`src/rtl/i2c_pkg.sv`:
```
// Shared types and constants for the I2C slave front end.
package i2c_pkg;

    typedef enum logic {
        BUS_IDLE = 1'b0,
        BUS_BUSY = 1'b1
    } bus_state_t;

    localparam logic I2C_IDLE_LEVEL = 1'b1;

endpackage

```
`src/rtl/i2c_glitch_filter.sv`:
```
// One I2C line: two-flop synchroniser followed by a consecutive-sample glitch filter.
module i2c_glitch_filter #(
    parameter int unsigned FILTER_CYCLES = 4
) (
    input  logic clk,
    input  logic n_rst,
    input  logic raw_in,
    output logic filt_out
);
    import i2c_pkg::*;

    localparam int unsigned CNT_W = $clog2(FILTER_CYCLES + 1);
    localparam logic [CNT_W-1:0] CNT_LAST = CNT_W'(FILTER_CYCLES - 1);

    logic             sync_q1;
    logic             sync_q2;
    logic [CNT_W-1:0] cnt_q;

    // Pads idle high, so the synchroniser powers up at the idle level.
    always_ff @(posedge clk or negedge n_rst) begin
        if (!n_rst) begin
            sync_q1 <= I2C_IDLE_LEVEL;
            sync_q2 <= I2C_IDLE_LEVEL;
        end else begin
            sync_q1 <= raw_in;
            sync_q2 <= sync_q1;
        end
    end

    // Filtered level only follows after FILTER_CYCLES consecutive differing samples.
    always_ff @(posedge clk or negedge n_rst) begin
        if (!n_rst) begin
            filt_out <= I2C_IDLE_LEVEL;
            cnt_q    <= '0;
        end else if (sync_q2 == filt_out) begin
            cnt_q <= '0;
        end else if (cnt_q == CNT_LAST) begin
            filt_out <= sync_q2;
            cnt_q    <= '0;
        end else begin
            cnt_q <= cnt_q + CNT_W'(1);
        end
    end

endmodule

```
`src/rtl/i2c_line_monitor.sv`:
```
// I2C line conditioner: filtered SCL/SDA, SCL edge pulses, START/STOP pulses and bus ownership.
module i2c_line_monitor #(
    parameter int unsigned FILTER_CYCLES = 4
) (
    input  logic clk,
    input  logic n_rst,
    input  logic scl_in,
    input  logic sda_in,
    output logic scl_filt,
    output logic sda_filt,
    output logic rising_edge,
    output logic falling_edge,
    output logic start,
    output logic stop,
    output logic bus_busy
);
    import i2c_pkg::*;

    logic       scl_p;
    logic       sda_p;
    bus_state_t state_q;
    bus_state_t state_d;

    i2c_glitch_filter #(.FILTER_CYCLES(FILTER_CYCLES)) u_scl_filter (
        .clk      (clk),
        .n_rst    (n_rst),
        .raw_in   (scl_in),
        .filt_out (scl_filt)
    );

    i2c_glitch_filter #(.FILTER_CYCLES(FILTER_CYCLES)) u_sda_filter (
        .clk      (clk),
        .n_rst    (n_rst),
        .raw_in   (sda_in),
        .filt_out (sda_filt)
    );

    // START/STOP need SCL stable high, so an SCL change in the same cycle suppresses them.
    always_ff @(posedge clk or negedge n_rst) begin
        if (!n_rst) begin
            scl_p        <= I2C_IDLE_LEVEL;
            sda_p        <= I2C_IDLE_LEVEL;
            rising_edge  <= 1'b0;
            falling_edge <= 1'b0;
            start        <= 1'b0;
            stop         <= 1'b0;
        end else begin
            scl_p        <= scl_filt;
            sda_p        <= sda_filt;
            rising_edge  <= ~scl_p & scl_filt;
            falling_edge <= scl_p & ~scl_filt;
            start        <= scl_p & scl_filt & sda_p & ~sda_filt;
            stop         <= scl_p & scl_filt & ~sda_p & sda_filt;
        end
    end

    always_ff @(posedge clk or negedge n_rst) begin
        if (!n_rst) begin
            state_q <= BUS_IDLE;
        end else begin
            state_q <= state_d;
        end
    end

    // Repeated START holds BUS_BUSY; a stray STOP while idle changes nothing.
    always_comb begin
        state_d = state_q;
        case (state_q)
            BUS_IDLE: if (start) state_d = BUS_BUSY;
            BUS_BUSY: if (stop)  state_d = BUS_IDLE;
        endcase
    end

    assign bus_busy = (state_q == BUS_BUSY);

endmodule

```
`config.mk`:
```
export PLATFORM = asap7
export DESIGN_NAME = i2c_line_monitor
export DESIGN_NICKNAME = d
export VERILOG_FILES = /design/src/rtl/i2c_pkg.sv /design/src/rtl/i2c_glitch_filter.sv /design/src/rtl/i2c_line_monitor.sv
export SDC_FILE = /design/constraint.sdc
export NUM_CORES = 1
export LEC_CHECK = 0
export BUFFER_PORTS_ARGS = -buffer_cell BUFx2_ASAP7_75t_R
export CORE_MARGIN = 1
export CORE_UTILIZATION = 50
export CORNER = TC
export DETAILED_ROUTE_END_ITERATION = 12
export PLACE_DENSITY_LB_ADDON = 0.08
export SYNTH_ARGS = -nofsm -noshare
export SYNTH_HDL_FRONTEND = slang
export SYNTH_HIERARCHICAL = 1
export SYNTH_MINIMUM_KEEP_SIZE = 0
export SYNTH_SLANG_ARGS = --single-unit
```
`constraint.sdc`:
```
# times in ps, capacitances in fF
create_clock -name clk -period 210 [get_ports clk]
set_input_delay 21 -clock clk [delete_from_list [all_inputs] [get_ports clk]]
set_output_delay 21 -clock clk [all_outputs]
set_load 1 [all_outputs]
```
### Yosys cells after proc, flatten, opt, wreduce, memory -nomap -nowiden

Cells that the tools add are included.

| storage, ports and cells | value |
|---|---|
| bits in registers | 19 |
| word-level logic and storage cells | 44 |
| input bits | 4 |

| operators by class | value |
|---|---|
| add/sub/neg operators | 2 |
| equal/unequal tests | 4 |
| reductions and logical operators | 2 |
| multiplexer cells | 7 |
| bitwise logic cells | 14 |

Operators with widths:

| cell | count |
|---|---|
| $mux W3 | 4 |
| $and A1 B1 Y1 | 7 |
| $not A1 Y1 | 7 |
| $add A3 B1 Y3 const B | 2 |
| $eq A3 B2 Y1 const B | 2 |
| $reduce_and A2 Y1 | 2 |
| $eq A1 B1 Y1 | 2 |
| $mux W1 | 2 |
| $pmux W1 S2 | 1 |

### Logic depth before layout (Yosys ltp)

Gate-level depths: netlist (run 1).

| depth | value |
|---|---|
| depth in word-level cells | 3 |
| gate-level depth with buffers | 3 |

### By module

The synthesis (run 1) kept the hierarchy.

By module, submodules not included:

| module | sequential area each (µm²) | cells each | times used | area an instance (µm²) |
|---|---|---|---|---|
| i2c_glitch_filter | 2.274 | 19 | 2 | 3.441 |
| i2c_line_monitor | 2.654 | 22 | 1 | 3.660 |

### Worst setup path before layout (run 1)

No wires, ideal clock.

| timing path | value |
|---|---|
| path type | register to register |
| start point | reg u_scl_filter.filt_out |
| end point | reg start |
| stages on the path, launching flop included | 3 |
| path buffers | 0 |
| setup slack | 52.0 ps |
| required time | 188.0 ps |
| data arrival time | 136.0 ps |
| period minus slack after synthesis | 158.0 ps |
| path through | DFFASRHQNx1 > INVx1 > AND4x2 |

| on the way | value |
|---|---|
| word-level cells in the longest chain between the ends | 3 |

RTL lines:

| element | RTL line | text |
|---|---|---|
| from (decl) | i2c_glitch_filter.sv:8 | `output logic filt_out` |
| from (signal assigned) | i2c_glitch_filter.sv:38 | `filt_out <= sync_q2;` |
| $and A1 B1 Y1 (3 in series) | i2c_line_monitor.sv:52 | `start <= scl_p & scl_filt & sda_p & ~sda_filt;` |
| to (signal assigned) | i2c_line_monitor.sv:52 |  |
| to (decl) | i2c_line_monitor.sv:13 | `output logic start,` |

No other way between the ends.
A chain may end at the register's enable or synchronous reset.

### Worst setup path in the final report (run 1)

| timing path | value |
|---|---|
| start point | reg u_scl_filter.filt_out |
| end point | out scl_filt |

RTL lines:

| element | RTL line | text |
|---|---|---|
| to (decl) | i2c_line_monitor.sv:9 | `output logic scl_filt,` |

No word-level cell between the ends.

==> results.yml, run 1 <==
logic_synthesis:
  yosys.area_share.simple_pct: 13.0
  synthCells: 60
  synth_xor_area_share_pct: 6.09
  yosysWarnings: 34
  synth_seq_cells: 19
  yosys.area.top_type: "DFFASRHQNx1"
  ys_seq_area_share_pct: 68.3
  netlist_top_cells_count: "DFFASRHQNx1, INVx1, AND2x2"
  synth_top_area_share_pct: 68.3
  synth_area_leaders: "DFFASRHQNx1, XOR2x2, INVx1, AND2x2, NAND2x1"
  synth_comb_area_leader: "simple AND/OR/NAND/NOR gates"
  synth_most_common_cell: "DFFASRHQNx1"
  avgSynthCellArea_sq_um: 0.176
  netlist_area_sq_um: 10.5
  async_reset_ff_share_pct: 100
  ys.flop_type: "DFFASRHQNx1"
  synthAdderAreaFrac_pct: 0
  synth_compound_area_share_pct: 5.39
  synth.distinct_cells: 13
global_routing:
  grt_usage_pct: 4.60
  gr-total-overflow: 0
  grt_max_degree: 12
  grt_pass1_wl_um: 246
  grt_pass1_vias: 599
clock_network:
  cts-root-buf: "BUFx2"
  htreeDepth: 1
  clockBufferDepth: 2
  path_clk_slew_ps: 32
  clkSinkCount: 19
  cts_tree: "done"
  numCtsBuffers: 3
  clock_latency_ps: 46
routing:
  post_drt_via_cell_ratio: 4.60
  drtAntennaViolNets: 0
  routedLengthm2_um: 44
  top_layer_used: "M5"
  drtPass1Iterations: 2
  wl_m4_um: 14
  vias: 594
  wl_per_cell_um: 1.05
  drtIter0Drc: 2
  wirelength_um: 135
  wl_m3_um: 71
  drc: 0
timing:
  clock_skew_ps: 4.86
  tightest_slew_ps: 51.3
  tns_ps: 0
  finalHoldViolations: 0
  finalSetupViolations: 0
  min_period_over_period_pct: 96.6
  fmax_mhz: 4930
  maxSlewViolCount: 0
  max_slew_margin_pct: 84.0
  rsz0062_at_grt: "no"
  min_period_ps: 203
floorplanning:
  coreArea_sq_um: 19.6
  dieArea_sq_um: 43.4
  num_rows: 16
  die_w_um: 6.59
  die_y_um: 6.59
  io-pin-count: 11
  initial_core_util_pct: 53.8
status:
  status: "finished clean"
placed_design:
  gp_congestion: 0.469
  dp_hpwl_um: 94.9
  place_inst: 118
  io_buffer_count: 10
critical_path:
  start_kind: "register"
  r2r_end: "start"
  worstPathRequired_ps: 189
  crit_path_start: "u_scl_filter/filt_out"
  end_kind: "output port"
  reg2regPathDepth: 2
  critPathMaxFanout: 6
  reg2reg_from: "u_scl_filter/filt_out"
  cp.arrival_ps: 182
  path_class: "register to output port"
  r2r_slack_ps: 42
final_layout:
  area_growth_pct: 30.0
  diodes: 0
  reg_top3: "u_scl_filter/cnt_q: 3 flops, u_sda_filter/cnt_q: 3 flops"
  nets: 102
  final_util_pct: 69.9
  layout-drive-gt1-share_pct: 37.1
  fin_cells: 129
min_path:
  holdPathStages: 3
  holdPathEnd: "u_scl_filter/sync_q1"
  hp-start: "scl_in"
  hp-class: "input pin to register"
power_and_ir_drop:
  p_per_area_mw_per_mm2: 24500
  peakVddDrop_v: 0.00830
  total_power_mw: 0.336
  leakage_nw: 7.56
flow_run:
  cap_violations: 0
area by class of cell:
type / instances / area [sq um]
tie: 19 / 0.831
sequential: 19 / 7.20
clock buffer: 4 / 0.292
tap: 32 / 0.933
inverter: 14 / 0.627
timing repair buffer: 17 / 1.24
multi-input combinational: 24 / 2.58
fill: 110 / 5.89
kinds of logic (layout without fill, tap and decap cells):
family                 Yosys count  count (layout)
flip-flops                      19              19
AND/OR/NAND/NOR                 15              15
buffers and inverters           14              35
AO/OA/AOI/OAI                    5               5
XOR/XNOR                         4               4
other                            3              19
per-stage QoR:
stage	hold slack (ps)	setup WS (ps)	cell area, sq um
2_1_floorplan	-5.67	52.0	11.2
5_1_grt	2.26	1.39	13.7
3_5_place_dp	26.5	47.6	12.9
4_1_cts	4.67	6.64	13.7
6_report	3.75	7.08	13.7
3_3_place_gp	26.5	52.0	12.9
cell usage in the layout (no fill, tap or decap), drive strengths merged:
cell and n:
XOR2 4, DFFASRHQN 19, INV 14, AND2 5
AND3 2, TIEHI 19, AND4 2, AOI21 2
NAND2 3, OA211 2, BUF 21, OA21 1
NOR2 3
worst max-delay path, cell delays in order, from the launching register on:
cell	delay (ps)
DFFASRHQNx1	76
INVx1	33
BUFx2	28
worst max-delay path by stage:
stage                to  slack [ps]  cells after the start
6_report       scl_filt           7                      2
5_1_grt        scl_filt           1                      2
4_1_cts        scl_filt           7                      2
3_5_place_dp      start          48                      2
3_3_place_gp      start          52                      2
2_1_floorplan     start          52                      2
metal layers:
metal / track usage [%] / vias to the layer above
M7: 0 / -
M6: 0 / 0
M5: 2.33 / 0
M4: 2.08 / 10
M3: 9.73 / 34
M2: 8.41 / 320
M1: - / 230
report_power, final:
group	internal, mW	leakage [nW]	switching [mW]
sequential	0.141	3.20	0.0297
clock	0.0195	0.273	0.0307
combinational	0.0665	4.09	0.0482
what timing repair did:
item | in CTS | in global routing
setup buffers | 0 | 0
resized for setup | 0 | 0
hold buffers | 7 | 0
endpoints found under the hold margin | 21 | 0
Note: power is estimated with default switching activity, not from simulation.
==> run 2, diff against run 1 <==
--- a/config.mk
+++ b/config.mk
@@ -6,11 +6,13 @@
 export NUM_CORES = 1
 export LEC_CHECK = 0
 export BUFFER_PORTS_ARGS = -buffer_cell BUFx2_ASAP7_75t_R
+export CORE_ASPECT_RATIO = 0.8
 export CORE_MARGIN = 1
 export CORE_UTILIZATION = 50
 export CORNER = TC
 export DETAILED_ROUTE_END_ITERATION = 12
 export PLACE_DENSITY_LB_ADDON = 0.08
+export RECOVER_POWER = 50
 export SYNTH_ARGS = -nofsm -noshare
 export SYNTH_HDL_FRONTEND = slang
 export SYNTH_HIERARCHICAL = 1
==> run 2 against run 1 <==
Design area is 1.3% higher. Register-to-register slack gained 5 ps. Core utilization increased by 2.4 points. Sequential power barely moved. First-iteration DRC count rose to 7.5 times the previous value. Clock skew fell by 0.47 ps. Cell count decreased by 1.6%. Sequential share of layout area shrank 0.66 points. Setup slack improved by 3.9 ps. Highest routed layer unchanged.
==> results.yml, run 2 (synthesis results as in run 1) <==
min_path:
  hp-start: "sda_in"
  hp-class: "input pin to register"
  holdPathEnd: "u_sda_filter/sync_q1"
  holdPathStages: 3
timing:
  max_slew_margin_pct: 83.6
  finalHoldViolations: 0
  tightest_slew_ps: 52.5
  rsz0062_at_grt: "no"
  clock_skew_ps: 4.39
  min_period_over_period_pct: 94.8
  min_period_ps: 199
  tns_ps: 0
  fmax_mhz: 5030
  layout_setup_ws_ps: 11.0
  maxSlewViolCount: 0
  finalSetupViolations: 0
placed_design:
  post-place-ws_ps: 48.9
  dp_hpwl_um: 95.8
  gp_congestion: 0.487
  place_area_sq_um: 12.8
  io_buffer_count: 10
global_routing:
  grt_pass1_vias: 562
  gr-total-overflow: 0
  grt_pass1_wl_um: 232
  grt_usage_pct: 4.43
  grt_max_degree: 12
critical_path:
  start_kind: "register"
  reg2reg_from: "u_scl_filter/filt_out"
  critPathMaxFanout: 6
  r2r_end: "start"
  reg2regPathDepth: 2
  cp.arrival_ps: 178
  path_class: "register to output port"
  r2r_slack_ps: 48
  worstPathRequired_ps: 189
  end_kind: "output port"
final_layout:
  n_fill_cell: 105
  regArea_sq_um: 7.20
  multi_input_area_sq_um: 2.58
  nets: 104
  reg_top3: "u_scl_filter/cnt_q: 3 flops, u_sda_filter/cnt_q: 3 flops"
  layout_common_cells: "BUFx2, DFFASRHQNx1, TIEHIx1"
  final_common_cell: "BUFx2"
  final_util_pct: 72.3
  diodes: 0
  fin_area_sq_um: 13.9
  area_growth_pct: 31.7
  layout-drive-gt1-share_pct: 38.4
clock_network:
  htreeDepth: 1
  clockBufferDepth: 2
  cts-root-buf: "BUFx2"
  cts_tree: "done"
  clkSinkCount: 19
  clock_latency_ps: 46
  postCtsResizedCells: 0
  numCtsBuffers: 3
  path_clk_slew_ps: 33
power_and_ir_drop:
  p_clk_share_pct: 18.8
  peakVddDrop_v: 0.00986
  power_frac_comb_pct: 33.4
  power.net_switching_mw: 0.110
  intPower_mw: 0.246
  p_seq_share_pct: 47.7
  leakage_nw: 7.98
  p_per_area_mw_per_mm2: 25700
  switching_share_pct: 31.0
routing:
  drc: 0
  drtAntennaViolNets: 0
  drtPass1Iterations: 2
  wl_per_cell_um: 1.02
  drtIter0Drc: 15
  post_drt_via_cell_ratio: 4.61
  wirelength_um: 130
  vias: 585
floorplanning:
  die_w_um: 7.13
  dieArea_sq_um: 43.6
  die_y_um: 6.11
  io-pin-count: 11
  coreArea_sq_um: 19.2
  initial_core_util_pct: 54.9
  num_rows: 14
flow_run:
  cap_violations: 0
status:
  status: "finished clean"
==> run 2: cell types whose count changed in the layout (fill, tap and decap cells not counted) <==
cell    before  now
BUFx3        0    1
BUFx10       0    1
==> run 2: what timing repair did <==
item / 4_1_cts / 5_1_grt
hold buffers: 7 / 1
setup buffers: 0 / 1
hold endpoints to repair: 21 / 1
endpoints found under the setup margin: 0 / 1
==> run 2: layout make-up <==
cell class / count / area share (%)
inverters: 14 / 4.52
repair buffers: 19 / 10.1
flip-flops and latches: 19 / 51.9
clock buffers: 4 / 3.05
well taps: 28 / 5.88
multi-input cells: 24 / 18.6
tie cells: 19 / 5.99
==> run 2: worst max path at each step <==
stage	start	endpoint	cells after the start
after floorplan	u_scl_filter/filt_out	start	2
after global placement	u_scl_filter/filt_out	start	2
after detailed placement	u_scl_filter/filt_out	start	2
after CTS	u_scl_filter/filt_out	scl_filt	2
after global routing	u_scl_filter/filt_out	scl_filt	2
final	u_scl_filter/filt_out	scl_filt	2
==> run 2: power groups by stage <==
| stage | combinational (mW) | clock, mW | sequential [mW] |
|---|---|---|---|
| after floorplan | 0.0837 | 0 | 0.171 |
| after global placement | 0.111 | 0 | 0.174 |
| after detailed placement | 0.112 | 0 | 0.175 |
| after CTS | 0.115 | 0.0674 | 0.171 |
| after global routing | 0.126 | 0.0707 | 0.173 |
| final | 0.119 | 0.0671 | 0.170 |
==> run 2: per-stage QoR <==
step / instances / total power, mW / hold WS [ps]
after floorplan: 76 / 0.255 / -5.67
after global placement: 114 / 0.285 / 26.4
after detailed placement: 114 / 0.287 / 26.5
after CTS: 125 / 0.354 / 2.74
after global routing: 127 / 0.369 / 0.485
final: 127 / 0.356 / 3.60
==> run 2: layer usage <==
metal  wire, um  vias to the layer above  global-route usage [%]  part of all wire (%)
M7            0                        -                       0                     0
M6            0                        0                       0                     0
M5            2                        0                    1.03                   1.5
M4           11                        5                    3.38                   8.5
M3           66                       22                    8.84                    51
M2           50                      324                    8.50                    38
M1            -                      234                       -                     -
==> run 2: critical path, stage by stage, from the launching register on <==
cell and delay, ps:
DFFASRHQNx1 72, INVx1 32, BUFx2 28
==> run 3, diff against run 2 <==
==> constraint.sdc (replaced) <==
# times in ps, capacitances in fF
create_clock -name clk -period 230 [get_ports clk]
set_input_delay 23 -clock clk [delete_from_list [all_inputs] [get_ports clk]]
set_output_delay 23 -clock clk [all_outputs]
set_load 1 [all_outputs]
==> run 3 against run 2 <==
Critical path depth stayed put. Core utilization is 0.84 points lower. Sequential cell count stayed put. Worst hold slack better by 1.7 ps. Design area is 1.2% lower. Cell count is 1.6% lower. Sequential power is 8% lower. Critical path type unchanged.
==> results.yml, run 3 (synthesis results as in run 1) <==
status:
  status: "finished clean"
clock_network:
  numCtsBuffers: 3
  cts.hold.buffers_added: 7
  path_clk_slew_ps: 33
  postCtsSetupBuffers: 0
  clock_latency_ps: 46
  htreeDepth: 1
  cts-root-buf: "BUFx2"
  clockBufferDepth: 2
  clkSinkCount: 19
  cts_tree: "done"
  postCtsResizedCells: 0
timing:
  tightest_slew_ps: 76.7
  min_period_over_period_pct: 89.2
  finalSetupViolations: 0
  clock_skew_ps: 4.42
  finalHoldViolations: 0
  max_slew_margin_pct: 76.0
  min_period_ps: 205
  maxSlewViolCount: 0
  fmax_mhz: 4870
  hold_slack_ps: 5.28
  rsz0062_at_grt: "no"
  tns_ps: 0
final_layout:
  final_common_cell: "BUFx2"
  area_growth_pct: 30.2
  layout-drive-gt1-share_pct: 37.1
  reg_top3: "u_scl_filter/cnt_q: 3 flops, u_sda_filter/cnt_q: 3 flops"
  nets: 102
  layout_common_cells: "BUFx2, DFFASRHQNx1, TIEHIx1"
  diodes: 0
  fin_area_sq_um: 13.7
critical_path:
  cp_top_family: "flip-flops"
  path_depth: 2
  crit_buf_inv: 2
  critPathMaxFanout: 6
  slowest_delay_ps: 75
  crit_chain: "INVx1 -> BUFx2"
  cp.arrival_ps: 182
  reg2regPathDepth: 2
  path_class: "register to output port"
  worstPathRequired_ps: 207
  end_kind: "output port"
  slowest_stage: "DFFASRHQNx1"
  start_kind: "register"
placed_design:
  place_area_sq_um: 12.8
  dp_hpwl_um: 95.8
  io_buffer_count: 10
  gp_congestion: 0.487
floorplanning:
  die_y_um: 6.11
  coreArea_sq_um: 19.2
  io-pin-count: 11
  initial_core_util_pct: 54.9
  dieArea_sq_um: 43.6
  num_rows: 14
  die_w_um: 7.13
global_routing:
  grt_usage_pct: 4.41
  gr-total-overflow: 0
  grt_pass1_wl_um: 234
  grt_pass1_vias: 548
  grt_max_degree: 16
power_and_ir_drop:
  power.net_switching_mw: 0.0998
  p_clk_share_pct: 19.1
  switching_share_pct: 31.1
  peakVddDrop_v: 0.00896
  leakage_nw: 7.80
  p_per_area_mw_per_mm2: 23400
  intPower_mw: 0.221
  p_seq_share_pct: 48.5
  power_frac_comb_pct: 32.4
  total_power_mw: 0.321
min_path:
  holdPathStages: 3
  hp-class: "input pin to register"
flow_run:
  cap_violations: 0
routing:
  drtIter0Drc: 28
  vias: 583
  drtAntennaViolNets: 0
  wl_per_cell_um: 1.00
  drc: 0
  post_drt_via_cell_ratio: 4.66
  wirelength_um: 125
  drtPass1Iterations: 2
[run 3: cell count changes in the layout (fill, tap and decap cells not counted), sizes merged]
cell,before,now
BUF,23,21
[run 3: cell type report]
| class | instances | area [sq um] |
|---|---|---|
| tap | 28 | 0.816 |
| fill | 108 | 5.47 |
| clock buffer | 4 | 0.423 |
| tie | 19 | 0.831 |
| sequential | 19 | 7.20 |
| inverter | 14 | 0.627 |
| timing repair buffer | 17 | 1.24 |
| multi-input combinational | 24 | 2.58 |
[run 3: per-stage QoR]
stage	std cells	setup WS, ps	util, %
after floorplan	76	72.0	-
after global placement	114	71.0	66.6
after detailed placement	114	68.6	66.6
after CTS	125	23.6	71.5
after global routing	125	15.1	71.5
final	125	24.8	71.5
[run 3: power groups by stage]
stage	Clock [mW]	Sequential [mW]	Combinational (mW)
floorplan	0	0.156	0.0764
global placement	0	0.159	0.102
detailed placement	0	0.159	0.103
CTS	0.0615	0.156	0.105
global route	0.0645	0.158	0.111
finish	0.0612	0.156	0.104
[run 3: worst paths after layout]
kind,startpoint,end,slack [ps]
max,u_scl_filter/filt_out,scl_filt,25
min,scl_in,u_scl_filter/sync_q1,5
max reg2reg,u_scl_filter/filt_out,start,63
min reg2reg,u_sda_filter/sync_q1,u_sda_filter/sync_q2,45
max in group asynchronous,n_rst,u_sda_filter/cnt_q[1],158
min in group asynchronous,n_rst,rising_edge,10
[run 3: routing by layer]
metal | wire [um] | track usage (%) | up-vias
M1 | - | - | 230
M7 | 0 | 0 | -
M3 | 61 | 8.53 | 30
M2 | 46 | 8.59 | 318
M4 | 14 | 3.57 | 5
M5 | 2 | 1.03 | 0
M6 | 0 | 0 | 0
[run 3: tightest hold or removal path, stage by stage]
cell	delay (ps)
BUFx2	15
BUFx2	17
BUFx2	17
